## src/rtl/ca_code_search.sv

```systemverilog
// ca_code_search
//   Serial code-phase search and lock for one GPS L1 C/A PRN. Regenerates the
//   local Gold-code replica, correlates over 1023-chip periods and slips the
//   replica one chip per failed period until lock or the slip budget runs out.
// Ports
//   clk, rst        : clock, synchronous active-high reset
//   start, prn      : begin a search for prn (1..32); prn sampled on start
//   chip_valid      : qualifies chip_in
//   chip_in         : hard-decision received chip
//   busy            : search or tracking in progress
//   locked          : replica aligned with input
//   inverted        : lock on the complemented code
//   fail            : search exhausted or prn invalid (sticky until start/rst)
//   code_phase      : slips performed so far
//   corr            : agreement count of the last completed period
//   corr_valid      : one-cycle pulse at each period end
//   local_chip      : current replica chip
module ca_code_search #(
  parameter int unsigned LOCK_THRESH = 900,
  parameter int unsigned MAX_SLIPS   = 1023
) (
  input  logic        clk,
  input  logic        rst,
  input  logic        start,
  input  logic [5:0]  prn,
  input  logic        chip_valid,
  input  logic        chip_in,
  output logic        busy,
  output logic        locked,
  output logic        inverted,
  output logic        fail,
  output logic [9:0]  code_phase,
  output logic [10:0] corr,
  output logic        corr_valid,
  output logic        local_chip
);

  typedef enum logic [2:0] {
    S_IDLE, S_LOAD, S_CORR, S_SLIP, S_LOCKED, S_FAIL
  } state_t;

  localparam logic [10:0] HI_THRESH  = 11'(LOCK_THRESH);
  localparam logic [10:0] LO_THRESH  = 11'(1023 - LOCK_THRESH);
  localparam logic [9:0]  SLIP_LIMIT = 10'(MAX_SLIPS);
  localparam logic [10:0] LAST_CHIP  = 11'd1022;

  // Bit (t-1) of the mask selects G2 stage t.
  function automatic logic [9:0] tap_pair(input int unsigned a, input int unsigned b);
    return (10'd1 << (a - 1)) | (10'd1 << (b - 1));
  endfunction

  function automatic logic [9:0] tap_mask(input logic [5:0] p);
    logic [9:0] m;
    m = '0;
    case (p)
      6'd1:  m = tap_pair(2, 6);
      6'd2:  m = tap_pair(3, 7);
      6'd3:  m = tap_pair(4, 8);
      6'd4:  m = tap_pair(5, 9);
      6'd5:  m = tap_pair(1, 9);
      6'd6:  m = tap_pair(2, 10);
      6'd7:  m = tap_pair(1, 8);
      6'd8:  m = tap_pair(2, 9);
      6'd9:  m = tap_pair(3, 10);
      6'd10: m = tap_pair(2, 3);
      6'd11: m = tap_pair(3, 4);
      6'd12: m = tap_pair(5, 6);
      6'd13: m = tap_pair(6, 7);
      6'd14: m = tap_pair(7, 8);
      6'd15: m = tap_pair(8, 9);
      6'd16: m = tap_pair(9, 10);
      6'd17: m = tap_pair(1, 4);
      6'd18: m = tap_pair(2, 5);
      6'd19: m = tap_pair(3, 6);
      6'd20: m = tap_pair(4, 7);
      6'd21: m = tap_pair(5, 8);
      6'd22: m = tap_pair(6, 9);
      6'd23: m = tap_pair(1, 3);
      6'd24: m = tap_pair(4, 6);
      6'd25: m = tap_pair(5, 7);
      6'd26: m = tap_pair(6, 8);
      6'd27: m = tap_pair(7, 9);
      6'd28: m = tap_pair(8, 10);
      6'd29: m = tap_pair(1, 6);
      6'd30: m = tap_pair(2, 7);
      6'd31: m = tap_pair(3, 8);
      6'd32: m = tap_pair(4, 9);
      default: m = '0;
    endcase
    return m;
  endfunction

  state_t      state_q, state_d;
  logic [9:0]  g1_q, g1_d;      // g1_q[i] holds stage i+1
  logic [9:0]  g2_q, g2_d;
  logic [9:0]  mask_q, mask_d;
  logic [10:0] cnt_q, cnt_d;
  logic [10:0] agree_q, agree_d;
  logic [9:0]  slips_q, slips_d;
  logic [10:0] corr_q, corr_d;
  logic        corr_valid_q, corr_valid_d;
  logic        locked_q, locked_d;
  logic        inverted_q, inverted_d;
  logic        fail_q, fail_d;
  logic        busy_q, busy_d;
  logic        local_chip_q, local_chip_d;

  logic        prn_ok;
  logic [10:0] agree_inc;
  logic [9:0]  g1_adv, g2_adv;

  always_comb begin
    prn_ok    = (prn >= 6'd1) && (prn <= 6'd32);
    agree_inc = agree_q + 11'(chip_in == local_chip_q);
    g1_adv    = {g1_q[8:0], g1_q[2] ^ g1_q[9]};
    g2_adv    = {g2_q[8:0], g2_q[1] ^ g2_q[2] ^ g2_q[5] ^ g2_q[7] ^ g2_q[8] ^ g2_q[9]};

    state_d      = state_q;
    g1_d         = g1_q;
    g2_d         = g2_q;
    mask_d       = mask_q;
    cnt_d        = cnt_q;
    agree_d      = agree_q;
    slips_d      = slips_q;
    corr_d       = corr_q;
    corr_valid_d = 1'b0;
    locked_d     = locked_q;
    inverted_d   = inverted_q;
    fail_d       = fail_q;

    if (start) begin
      // Restart from any state; the IDLE decision is folded in here so that
      // LOAD (or FAIL for a bad prn) is reached in the cycle after start.
      locked_d   = 1'b0;
      inverted_d = 1'b0;
      if (prn_ok) begin
        state_d = S_LOAD;
        mask_d  = tap_mask(prn);
        fail_d  = 1'b0;
      end else begin
        state_d = S_FAIL;
        fail_d  = 1'b1;
      end
    end else begin
      case (state_q)
        S_IDLE, S_FAIL: ;
        S_LOAD: begin
          g1_d    = '1;
          g2_d    = '1;
          cnt_d   = '0;
          agree_d = '0;
          slips_d = '0;
          state_d = S_CORR;
        end
        S_CORR, S_LOCKED: begin
          if (chip_valid) begin
            g1_d = g1_adv;
            g2_d = g2_adv;
            if (cnt_q == LAST_CHIP) begin
              cnt_d        = '0;
              agree_d      = '0;
              corr_d       = agree_inc;
              corr_valid_d = 1'b1;
              if (agree_inc >= HI_THRESH) begin
                state_d    = S_LOCKED;
                locked_d   = 1'b1;
                inverted_d = 1'b0;
              end else if (agree_inc <= LO_THRESH) begin
                state_d    = S_LOCKED;
                locked_d   = 1'b1;
                inverted_d = 1'b1;
              end else begin
                locked_d   = 1'b0;
                inverted_d = 1'b0;
                if (slips_q == SLIP_LIMIT) begin
                  state_d = S_FAIL;
                  fail_d  = 1'b1;
                end else begin
                  state_d = S_SLIP;
                end
              end
            end else begin
              cnt_d   = cnt_q + 11'd1;
              agree_d = agree_inc;
            end
          end
        end
        S_SLIP: begin
          // Swallow one input chip without advancing the replica.
          if (chip_valid) begin
            slips_d = (slips_q == SLIP_LIMIT) ? slips_q : slips_q + 10'd1;
            state_d = S_CORR;
          end
        end
        default: state_d = S_IDLE;
      endcase
    end

    busy_d = (state_d == S_LOAD) || (state_d == S_CORR) ||
             (state_d == S_SLIP) || (state_d == S_LOCKED);
    // Registered copy of the replica chip for the next LFSR state.
    local_chip_d = (state_d == S_IDLE) ? 1'b0 : (g1_d[9] ^ (^(g2_d & mask_d)));
  end

  always_ff @(posedge clk) begin
    if (rst) begin
      state_q      <= S_IDLE;
      g1_q         <= '1;
      g2_q         <= '1;
      mask_q       <= '0;
      cnt_q        <= '0;
      agree_q      <= '0;
      slips_q      <= '0;
      corr_q       <= '0;
      corr_valid_q <= 1'b0;
      locked_q     <= 1'b0;
      inverted_q   <= 1'b0;
      fail_q       <= 1'b0;
      busy_q       <= 1'b0;
      local_chip_q <= 1'b0;
    end else begin
      state_q      <= state_d;
      g1_q         <= g1_d;
      g2_q         <= g2_d;
      mask_q       <= mask_d;
      cnt_q        <= cnt_d;
      agree_q      <= agree_d;
      slips_q      <= slips_d;
      corr_q       <= corr_d;
      corr_valid_q <= corr_valid_d;
      locked_q     <= locked_d;
      inverted_q   <= inverted_d;
      fail_q       <= fail_d;
      busy_q       <= busy_d;
      local_chip_q <= local_chip_d;
    end
  end

  assign busy       = busy_q;
  assign locked     = locked_q;
  assign inverted   = inverted_q;
  assign fail       = fail_q;
  assign code_phase = slips_q;
  assign corr       = corr_q;
  assign corr_valid = corr_valid_q;
  assign local_chip = local_chip_q;

endmodule

```

## config.mk

```make
export PLATFORM = asap7
export DESIGN_NAME = ca_code_search
export DESIGN_NICKNAME = d
export VERILOG_FILES = /design/src/rtl/ca_code_search.sv
export SDC_FILE = /design/constraint.sdc
export NUM_CORES = 1
export LEC_CHECK = 0
export ABC_AREA = 1
export BUFFER_PORTS_ARGS = -buffer_cell BUFx2_ASAP7_75t_R
export CAP_MARGIN = 20
export CORE_MARGIN = 3
export CORE_UTILIZATION = 55
export CORNER = BC
export CTS_CLUSTER_DIAMETER = 20
export DETAILED_ROUTE_END_ITERATION = 16
export PLACE_DENSITY = 0.78
export SLEW_MARGIN = 30
export SYNTH_ARGS = -nofsm -noshare
export SYNTH_HDL_FRONTEND = slang
export SYNTH_SLANG_ARGS = --single-unit
```

## constraint.sdc

```tcl
# times in ps, capacitances in fF
create_clock -name clk -period 287 [get_ports clk]
set_clock_uncertainty 20 [all_clocks]
set_input_delay 57.4 -clock clk [delete_from_list [all_inputs] [get_ports clk]]
set_output_delay 57.4 -clock clk [all_outputs]
set_load 1 [all_outputs]
```

# Word-level counts from Yosys, hierarchy flattened
# Memories as Yosys holds them, arrays and structs flattened.
# Cells that the tools add are included.
[classes]
addsub = 3
n_lt_le_gt_ge = 4
eq_ne = 17
n_mux = 38
bitwise_logic = 11
reduce_logical = 23
[ops]
columns = ["op", "n"]
rows = [
  ["10-bit two-way mux", 8],
  ["10-bit one-hot mux with 2 select lines", 3],
  ["11-bit two-way mux", 4],
  ["11-bit one-hot mux with 2 select lines", 2],
  ["3-bit two-way mux", 8],
  ["3-bit by 2-bit == test with 1-bit output, second input constant", 4],
  ["1-bit two-way mux", 12],
  ["3-bit one-hot mux with 4 select lines", 1],
  ["2-bit nonzero test", 6],
  ["11-bit by 1-bit adder with 11-bit output", 1],
  ["11-bit by 1-bit adder with 11-bit output, second input constant", 1],
  ["11-bit by 10-bit == test with 1-bit output, second input constant", 1],
  ["11-bit by 10-bit greater-or-equal comparator with 1-bit output, second input constant", 1],
  ["11-bit by 7-bit <= comparator with 1-bit output, second input constant", 1],
  ["10-bit by 1-bit adder with 10-bit output, second input constant", 1],
  ["10-bit AND", 1],
  ["10-bit == test, second input constant", 1],
  ["2-bit inequality test, second input constant", 5],
  ["10-bit parity", 1],
  ["3-bit == test, second input constant", 3],
  ["4-bit AND reduction", 2],
  ["2-bit OR reduction", 4],
  ["1-bit XOR", 7],
  ["3-bit by 1-bit == test with 1-bit output, second input constant", 2],
  ["other kinds (10)", 16],
]
[totals]
regBits = 82
mem_bits_ro = 640
input_bits = 11
output_inout_bits = 27
elab_cells = 112
n_memories = 1
[memory_table]
columns = ["name", "depth", "word_bits", "read_ports", "rd_clocked_by_memory_dff", "write_ports", "line_no", "rtl"]
rows = [
  ["(name not given)", 64, 10, 1, 0, 0, "55", "case (p)"],
]

# Depth between registers and ports, before layout
# Gate-level depths: netlist (run 1).
[logic_depth]
ltp_word = 13
ltp_mapped = 14
mapped_depth_nobuf = 14

# Worst setup path before layout (run 1)
# OpenSTA, ideal clock, no wires.
[synth_timing]
kind = "input -> register"
from = "input port prn[1]"
to = "register local_chip_q (netlist: local_chip)"
setup_time_ps = 15.3
arrival_ps = 271.7
required_time_ps = 251.7
path_slack_ps = -20.0
cell_stages = 13
n_path_buf = 1
path_cell_list = "BUFx6f INVx2 NAND2x2 OAI21x1 INVx3 OR2x2 NAND2x1 OAI21x1 XNOR2x1 XOR2x2 XOR2x1 XOR2x1 NOR2x2"
[synth_via]
elab_chain_cells = 7
elab_cells_between_ends = 13
classes_between = "order compare (2); mux (4); bitwise (2); reduce/logical (4); memory (1)"
[synth_lines]
columns = ["element", "line_no", "rtl"]
rows = [
  ["start, declared", "25", "input logic [5:0] prn,"],
  ["parallel branches: the longest is 7 deep, another holds memory 64 x 10 bit", "--", ""],
  ["end signal, assigned", "235", "local_chip_q <= local_chip_d;"],
  ["end, declared", "106", "logic local_chip_q, local_chip_d;"],
]
# Parallel ways; which one is timed is not known.
# A chain may end at the register's enable or synchronous reset.

# Worst setup path in the final report (run 1)
[layout_timing]
from = "register local_chip_q (netlist: local_chip)"
to = "register busy_q (netlist: busy)"
[layout_via]
elab_chain_cells = 13
elab_cells_between_ends = 17
classes_between = "add/sub (1); order compare (2); eq/ne (5); mux (6); reduce/logical (3)"
[layout_lines]
columns = ["element", "line_no", "rtl"]
rows = [
  ["1-bit == test (*)", "114", "agree_inc = agree_q + 11'(chip_in == local_chip_q);"],
  ["11-bit by 1-bit adder with 11-bit output (*)", "114", ""],
  ["11-bit by 7-bit <= comparator with 1-bit output", "168", "end else if (agree_inc <= LO_THRESH) begin"],
  ["3-bit two-way mux", "168", ""],
  ["3-bit two-way mux (*)", "164", "if (agree_inc >= HI_THRESH) begin"],
  ["3-bit two-way mux (*)", "159", "if (cnt_q == LAST_CHIP) begin"],
  ["3-bit two-way mux (*)", "156", "if (chip_valid) begin"],
  ["3-bit one-hot mux with 4 select lines (*)", "145", "case (state_q)"],
  ["3-bit two-way mux (*)", "131", "if (start) begin"],
  ["3-bit by 1-bit == test with 1-bit output / 3-bit by 2-bit == test with 1-bit output (equally long branches)", "199", "busy_d = (state_d == S_LOAD) || (state_d == S_CORR) ||"],
  ["1-bit logical OR (2 in a row)", "199", ""],
  ["1-bit logical OR (*)", "200", "(state_d == S_SLIP) || (state_d == S_LOCKED);"],
  ["end signal, assigned", "234", "busy_q <= busy_d;"],
  ["end, declared", "105", "logic busy_q, busy_d;"],
]
# Every way passes the cells marked *; elsewhere a longest branch is shown, timed or not.

==> impl_metrics.yaml, run 1 <==
place:
  gp_congestion: 0.564
  hpwl_um: 1310
  port_buf_inserts: 37
  numPlacedInstances: 871
clock_tree:
  clk_latency_ps: 49
  tritoncts: "built"
  cts-root-buf: "BUFx4"
  clock_tree.buffer_depth: 2
  cts_max_level: 3
  cts_hold_buffers: 0
  cts_made_buffers: 9
  tritoncts_sinks: 82
  cts.reportedPaths.clkPinSlew_ps: 21
critical_path:
  highest_fanout_seen_on_the_critical_path: 4
  critical_path_required_ps: 307
  criticalPathCategory: "reg2reg"
  setup.worst_path.start_class: "register"
  endpoint_kind_of_the_worst_setup_timing_path: "register"
  cp_data_arrival_time_ps: 302
floorplan:
  initial_core_util_pct: 57.2
  die-width_um: 18.0
  die-area_um2: 324
  placement_rows: 43
  boundaryPins: 38
  dieHeight_um: 18.0
  core_area_um2: 139
sta:
  max-slew-margin-rel_pct: 79.0
  max_freq_mhz: 3550
  rsz0062_at_grt: "yes"
  worst_slew_pin_slew_ps: 67.1
  fin_setup_tns_ps: 0
  final_min_period_over_clock_period_pct: 98.3
  setup_viol: 0
  min_clock_period_post_route_ps: 282
  drv_slew: 0
  worst_hold_slack_ps: 17.0
  report.final.hold_viol_count: 0
hold_path:
  hold_path.class: "in2reg"
global_routing:
  grt_first_pass_wirelength_um: 2590
  largest_net_degree_at_the_start_of_global_routing: 31
  gr-usage-all-layers_pct: 6.02
  vias_in_the_first_global_route: 5612
  total_congestion_overflow: 0
detailed_routing:
  via_count: 5811
  vias_per_cell: 6.53
  count_of_nets_left_with_antenna_violations_after_detail_routing: 0
  initialDrtViolationCount: 95
  firstDrtPassIters: 3
  final_routed_drc_violation_total: 0
  wire_length_per_cell_after_detailed_routing_um: 1.77
  wire_length_after_detailed_routing_um: 1580
layout:
  nNetsFinal: 810
  antenna_cells: 0
  most_common_cell_after_layout_fill_and_taps_aside: "BUFx3"
  filler_cell_count: 719
  most_frequent_cells_in_the_layout: "BUFx3 (102), INVx1 (94), DFFHQNx1 (81), NAND2x1 (66), NOR2x1 (58)"
  area_growth_pct: 19.9
  drive_above_1_share_pct: 39.4
  layout.cells.non_filler: 890
power:
  total_leakage_power_uw: 0.0673
  pwr_density_cell_nw_per_um2: 10800
  irDropWorstVdd_v: 0.00518
  finalPower_uw: 1020
outcome:
  status: "complete, no violations"
logic_synthesis:
  syn_area_um2: 79.2
  synth-seq-area-share_pct: 30.2
  synth.ff_latch_count: 82
  ys_types: 38
  netlist_instances: 664
  syn-num-nets: 675
  yosys_warnings: 1
  synth.avg_cell_area_um2: 0.119
flow_run:
  cap_viol_max_count: 0
==> power breakdown <==
group          internal (µW)  switching, µW
Clock                    140            163
Sequential               451           11.9
Combinational            124            133
==> sequential cells by signal, indices dropped and copies added (netlist names) <==
| signal | count |
|---|---|
| code_phase | 10 |
| g2_q | 10 |
| mask_q | 10 |
| corr_valid | 1 |
| corr | 11 |
| local_chip | 1 |
| agree_q | 11 |
| g1_q | 10 |
| cnt_q | 11 |
| state_q | 3 |
| locked | 1 |
| inverted | 1 |
| fail | 1 |
| busy | 1 |
==> cells in the mapped netlist <==
master | n | share of area, %
AOI211x1 | 2 | 0.44
BUFx2 | 15 | 1.4
AND2x2 | 36 | 4.0
OR3x1 | 3 | 0.33
XNOR2x2 | 1 | 0.20
INVx2 | 8 | 0.59
XOR2x2 | 17 | 3.4
XOR2x1 | 6 | 1.3
NAND2x2 | 9 | 1.7
AOI21x1 | 31 | 4.6
INVx3 | 2 | 0.18
AND3x4 | 3 | 0.77
AO22x1 | 1 | 0.17
AND5x1 | 1 | 0.15
XNOR2x1 | 1 | 0.22
NAND2x1 | 67 | 7.4
AND2x4 | 2 | 0.37
OR2x2 | 6 | 0.66
OAI22x1 | 1 | 0.18
OR5x1 | 2 | 0.29
AOI22x1 | 1 | 0.18
DFFHQNx1 | 82 | 30
OA211x2 | 7 | 1.0
AND4x1 | 3 | 0.39
NOR2x1 | 61 | 6.7
INVx1 | 95 | 5.2
NOR3x2 | 1 | 0.37
AO21x1 | 37 | 4.1
NOR2x2 | 10 | 1.8
BUFx3 | 4 | 0.44
OA21x2 | 42 | 5.4
OAI21x1 | 51 | 7.5
AND3x1 | 24 | 2.7
NAND3x1 | 11 | 2.2
BUFx4f | 3 | 0.44
AO32x1 | 12 | 1.8
BUFx6f | 3 | 0.55
NOR3x1 | 3 | 0.61
==> path summary, 6_finish.rpt <==
check / start / end / slack [ps] / cells past startpoint
max: local_chip / busy / 5 / 13
min: start / g2_q[0] / 17 / 3
max reg2reg: local_chip / busy / 5 / 13
min reg2reg: cnt_q[5] / cnt_q[5] / 24 / 1
==> cell families (layout without fill, tap and decap cells) <==
kind of cell | after synthesis | after routing | synth area share [%]
xor+xnor | 25 | 25 | 5.19
buf+inv | 130 | 270 | 8.84
flops | 82 | 82 | 30.2
compound gates | 185 | 185 | 25.3
simple gates | 242 | 242 | 30.4
==> stage by stage <==
step | util, % | setup WS [ps] | instance area [µm²]
floorplan | - | -11.7 | 79.8
global placement | 66.7 | -19.8 | 92.4
detailed placement | 66.7 | -23.7 | 92.4
CTS | 68.1 | 6.34 | 94.3
global route | 68.5 | -4.73 | 95.0
finish | 68.5 | 4.94 | 95.0
==> layout make-up <==
cell class	count	area, µm²	share of cell area [%]
Sequential cell	82	23.9	25.2
Multi-Input combinational cell	452	48.7	51.3
Clock inverter	4	0.379	0.399
Inverter	105	4.84	5.10
Clock buffer	12	1.50	1.58
Timing Repair Buffer	149	13.1	13.8
Tap cell	86	2.51	2.64
==> metal layers <==
layer	vias up	routed length [µm]	GRT usage, %
M1	2403	-	-
M5	0	24	1.22
M6	0	0	0
M4	34	145	1.93
M2	3123	611	13.4
M3	251	794	12.4
M7	-	0	0
==> worst max-delay path: stages (launching register included) <==
cell	delay, ps
DFFHQNx1	45
XOR2x2	26
NAND2x2	16
NOR3x2	19
NAND2x2	17
XOR2x2	32
INVx2	10
NOR2x1	10
NAND2x1	8
NAND3x1	15
AOI21x1	12
OAI21x1	14
NOR2x2	15
NOR2x1	10
==> what timing repair did <==
item	CTS	global route
gates resized for setup	0	6
setup buffers	0	3
endpoints found under the setup margin	0	6
Note: power is estimated with default switching activity, not from simulation.
==> run 2: changes to the inputs <==
==> constraint.sdc (replaced) <==
# times in ps, capacitances in fF
create_clock -name clk -period 287 [get_ports clk]
set_clock_uncertainty 20 [all_clocks]
set_input_delay 86.1 -clock clk [delete_from_list [all_inputs] [get_ports clk]]
set_output_delay 86.1 -clock clk [all_outputs]
set_load 1 [all_outputs]
==> run 2 against run 1 <==
Fmax decreased by 0.76%. Die area did not move. Sequential cell count did not move. Utilization rose by 0.93 points. Setup slack worse by 2.2 ps. Combinational power is 2% higher. Critical path depth fell by 1.
==> impl_metrics.yaml, run 2 (synthesized netlist as in run 1, its figures left out) <==
outcome:
  status: "complete, no violations"
layout:
  most_frequent_cells_in_the_layout: "BUFx3 (115), INVx1 (95), DFFHQNx1 (82), NAND2x1 (66), NOR2x1 (58)"
  multi_input_comb_area_um2: 48.7
  area_growth_pct: 21.5
  nNetsFinal: 826
  drive_above_1_share_pct: 40.3
  filler_cell_count: 706
  final_core_util_pct: 69.5
  antenna_cells: 0
  most_common_cell_after_layout_fill_and_taps_aside: "BUFx3"
  final-seq-area_um2: 23.9
detailed_routing:
  wire_length_per_cell_after_detailed_routing_um: 1.83
  firstDrtPassIters: 4
  wire_length_after_detailed_routing_um: 1650
  count_of_nets_left_with_antenna_violations_after_detail_routing: 0
  via_count: 5912
  initialDrtViolationCount: 74
  vias_per_cell: 6.53
  final_routed_drc_violation_total: 0
place:
  gp_congestion: 0.558
  port_buf_inserts: 37
  hpwl_um: 1370
sta:
  min_clock_period_post_route_ps: 284
  drv_slew: 0
  max_freq_mhz: 3520
  max-slew-margin-rel_pct: 75.6
  final_min_period_over_clock_period_pct: 99.0
  worst_slew_pin_slew_ps: 78.2
  rsz0062_at_grt: "yes"
  report.final.hold_viol_count: 0
  setup_viol: 0
power:
  irDropWorstVdd_v: 0.00397
  total_leakage_power_uw: 0.0690
  finalPower_uw: 1000
  pwr_density_cell_nw_per_um2: 10400
hold_path:
  hold_path.class: "reg2reg"
flow_run:
  cap_viol_max_count: 0
clock_tree:
  clock_tree.buffer_depth: 2
  cts_max_level: 3
  cts_made_buffers: 9
  cts.reportedPaths.clkPinSlew_ps: 19
  clk_latency_ps: 49
  tritoncts_sinks: 82
  tritoncts: "built"
  cts-root-buf: "BUFx4"
critical_path:
  cpMaxStageDelayCell: "DFFHQNx1"
  cp_data_arrival_time_ps: 305
  slowest_delay_ps: 47
  timing.critical_path.mode_cell: "XOR2x1"
  timing.critical_path.cells: "XOR2x2 > NAND2x2 > AOI21x1 > BUFx6f > AOI21x1 > NOR2x1 > NOR2x1 > XOR2x2 > XOR2x1 > XOR2x1 > XOR2x1 > NOR2x2"
  critical_path_required_ps: 308
  endpoint_kind_of_the_worst_setup_timing_path: "register"
  highest_fanout_seen_on_the_critical_path: 5
  criticalPathCategory: "reg2reg"
  setup.worst_path.start_class: "register"
global_routing:
  total_congestion_overflow: 0
  vias_in_the_first_global_route: 5682
  largest_net_degree_at_the_start_of_global_routing: 31
  grt_first_pass_wirelength_um: 2650
  gr-usage-all-layers_pct: 6.20
floorplan:
  die-area_um2: 324
  initial_core_util_pct: 57.2
  placement_rows: 43
  die-width_um: 18.0
  boundaryPins: 38
  dieHeight_um: 18.0
  core_area_um2: 139
## run 2: cell types whose count changed in the layout (fill, tap and decap cells not counted), moves of 2 or more
cell,before,now
BUFx6f,10,12
BUFx4f,1,3
BUFx3,102,115
INVx5,3,0
## run 2: path summary, 6_finish.rpt
check | cells past startpoint | start | end | slack (ps)
worst min-delay path | 1 | cnt_q[5] | cnt_q[5] | 24
worst max register to register | 12 | state_q[2] | local_chip | 3
worst min register to register | 1 | cnt_q[5] | cnt_q[5] | 24
worst max-delay path | 12 | state_q[2] | local_chip | 3
## run 2: cell type report
type                            count  area share (%)
Multi-Input combinational cell    452            50.6
Sequential cell                    82            24.8
Timing Repair Buffer              165            15.2
Inverter                          105            5.01
Tap cell                           86            2.61
Clock buffer                       12            1.44
Clock inverter                      3           0.273
## run 2: report_power, final
group | total, µW | leakage, µW | switching (µW) | internal (µW)
combinational | 261 | 0.0549 | 134 | 126
sequential | 463 | 0.0128 | 11.9 | 451
clock | 279 | 0.00128 | 157 | 122
## run 2: critical path: cells and delay by family (launching register included)
family	cells	cell delay, ps
xor+xnor	5	115
flops	1	47
simple gates	4	45
compound gates	2	27
buf+inv	1	19
## run 2: stage by stage
step	hold WS, ps	setup TNS (ps)	worst slack (ps)	instance area, µm²	std cells
6_report	24.1	0	2.78	96.2	905
3_5_place_dp	23.3	-443	-53.0	93.5	881
3_3_place_gp	22.3	-412	-48.2	93.5	881
5_1_grt	25.6	-8.60	-4.96	96.2	905
4_1_cts	23.8	0	3.05	95.1	896
2_1_floorplan	20.8	-172	-40.4	79.9	664
## run 2: routing by layer
metal / routed length [µm] / GRT usage, % / vias up / part of all wire, %
M6: 0 / 0 / 0 / 0
M3: 859 / 13.3 / 269 / 52
M2: 614 / 13.3 / 3177 / 37
M4: 160 / 2.21 / 32 / 9.7
M5: 19 / 0.891 / 0 / 1.1
M7: 0 / 0 / - / 0
M1: - / - / 2434 / -
## run 2: timing repair
| action | CTS | global route |
|---|---|---|
| hold buffers | 0 | 0 |
| endpoints found under the hold margin | 0 | 0 |
| endpoints found under the setup margin | 0 | 7 |
| setup buffers | 0 | 9 |
| resized for setup | 0 | 5 |
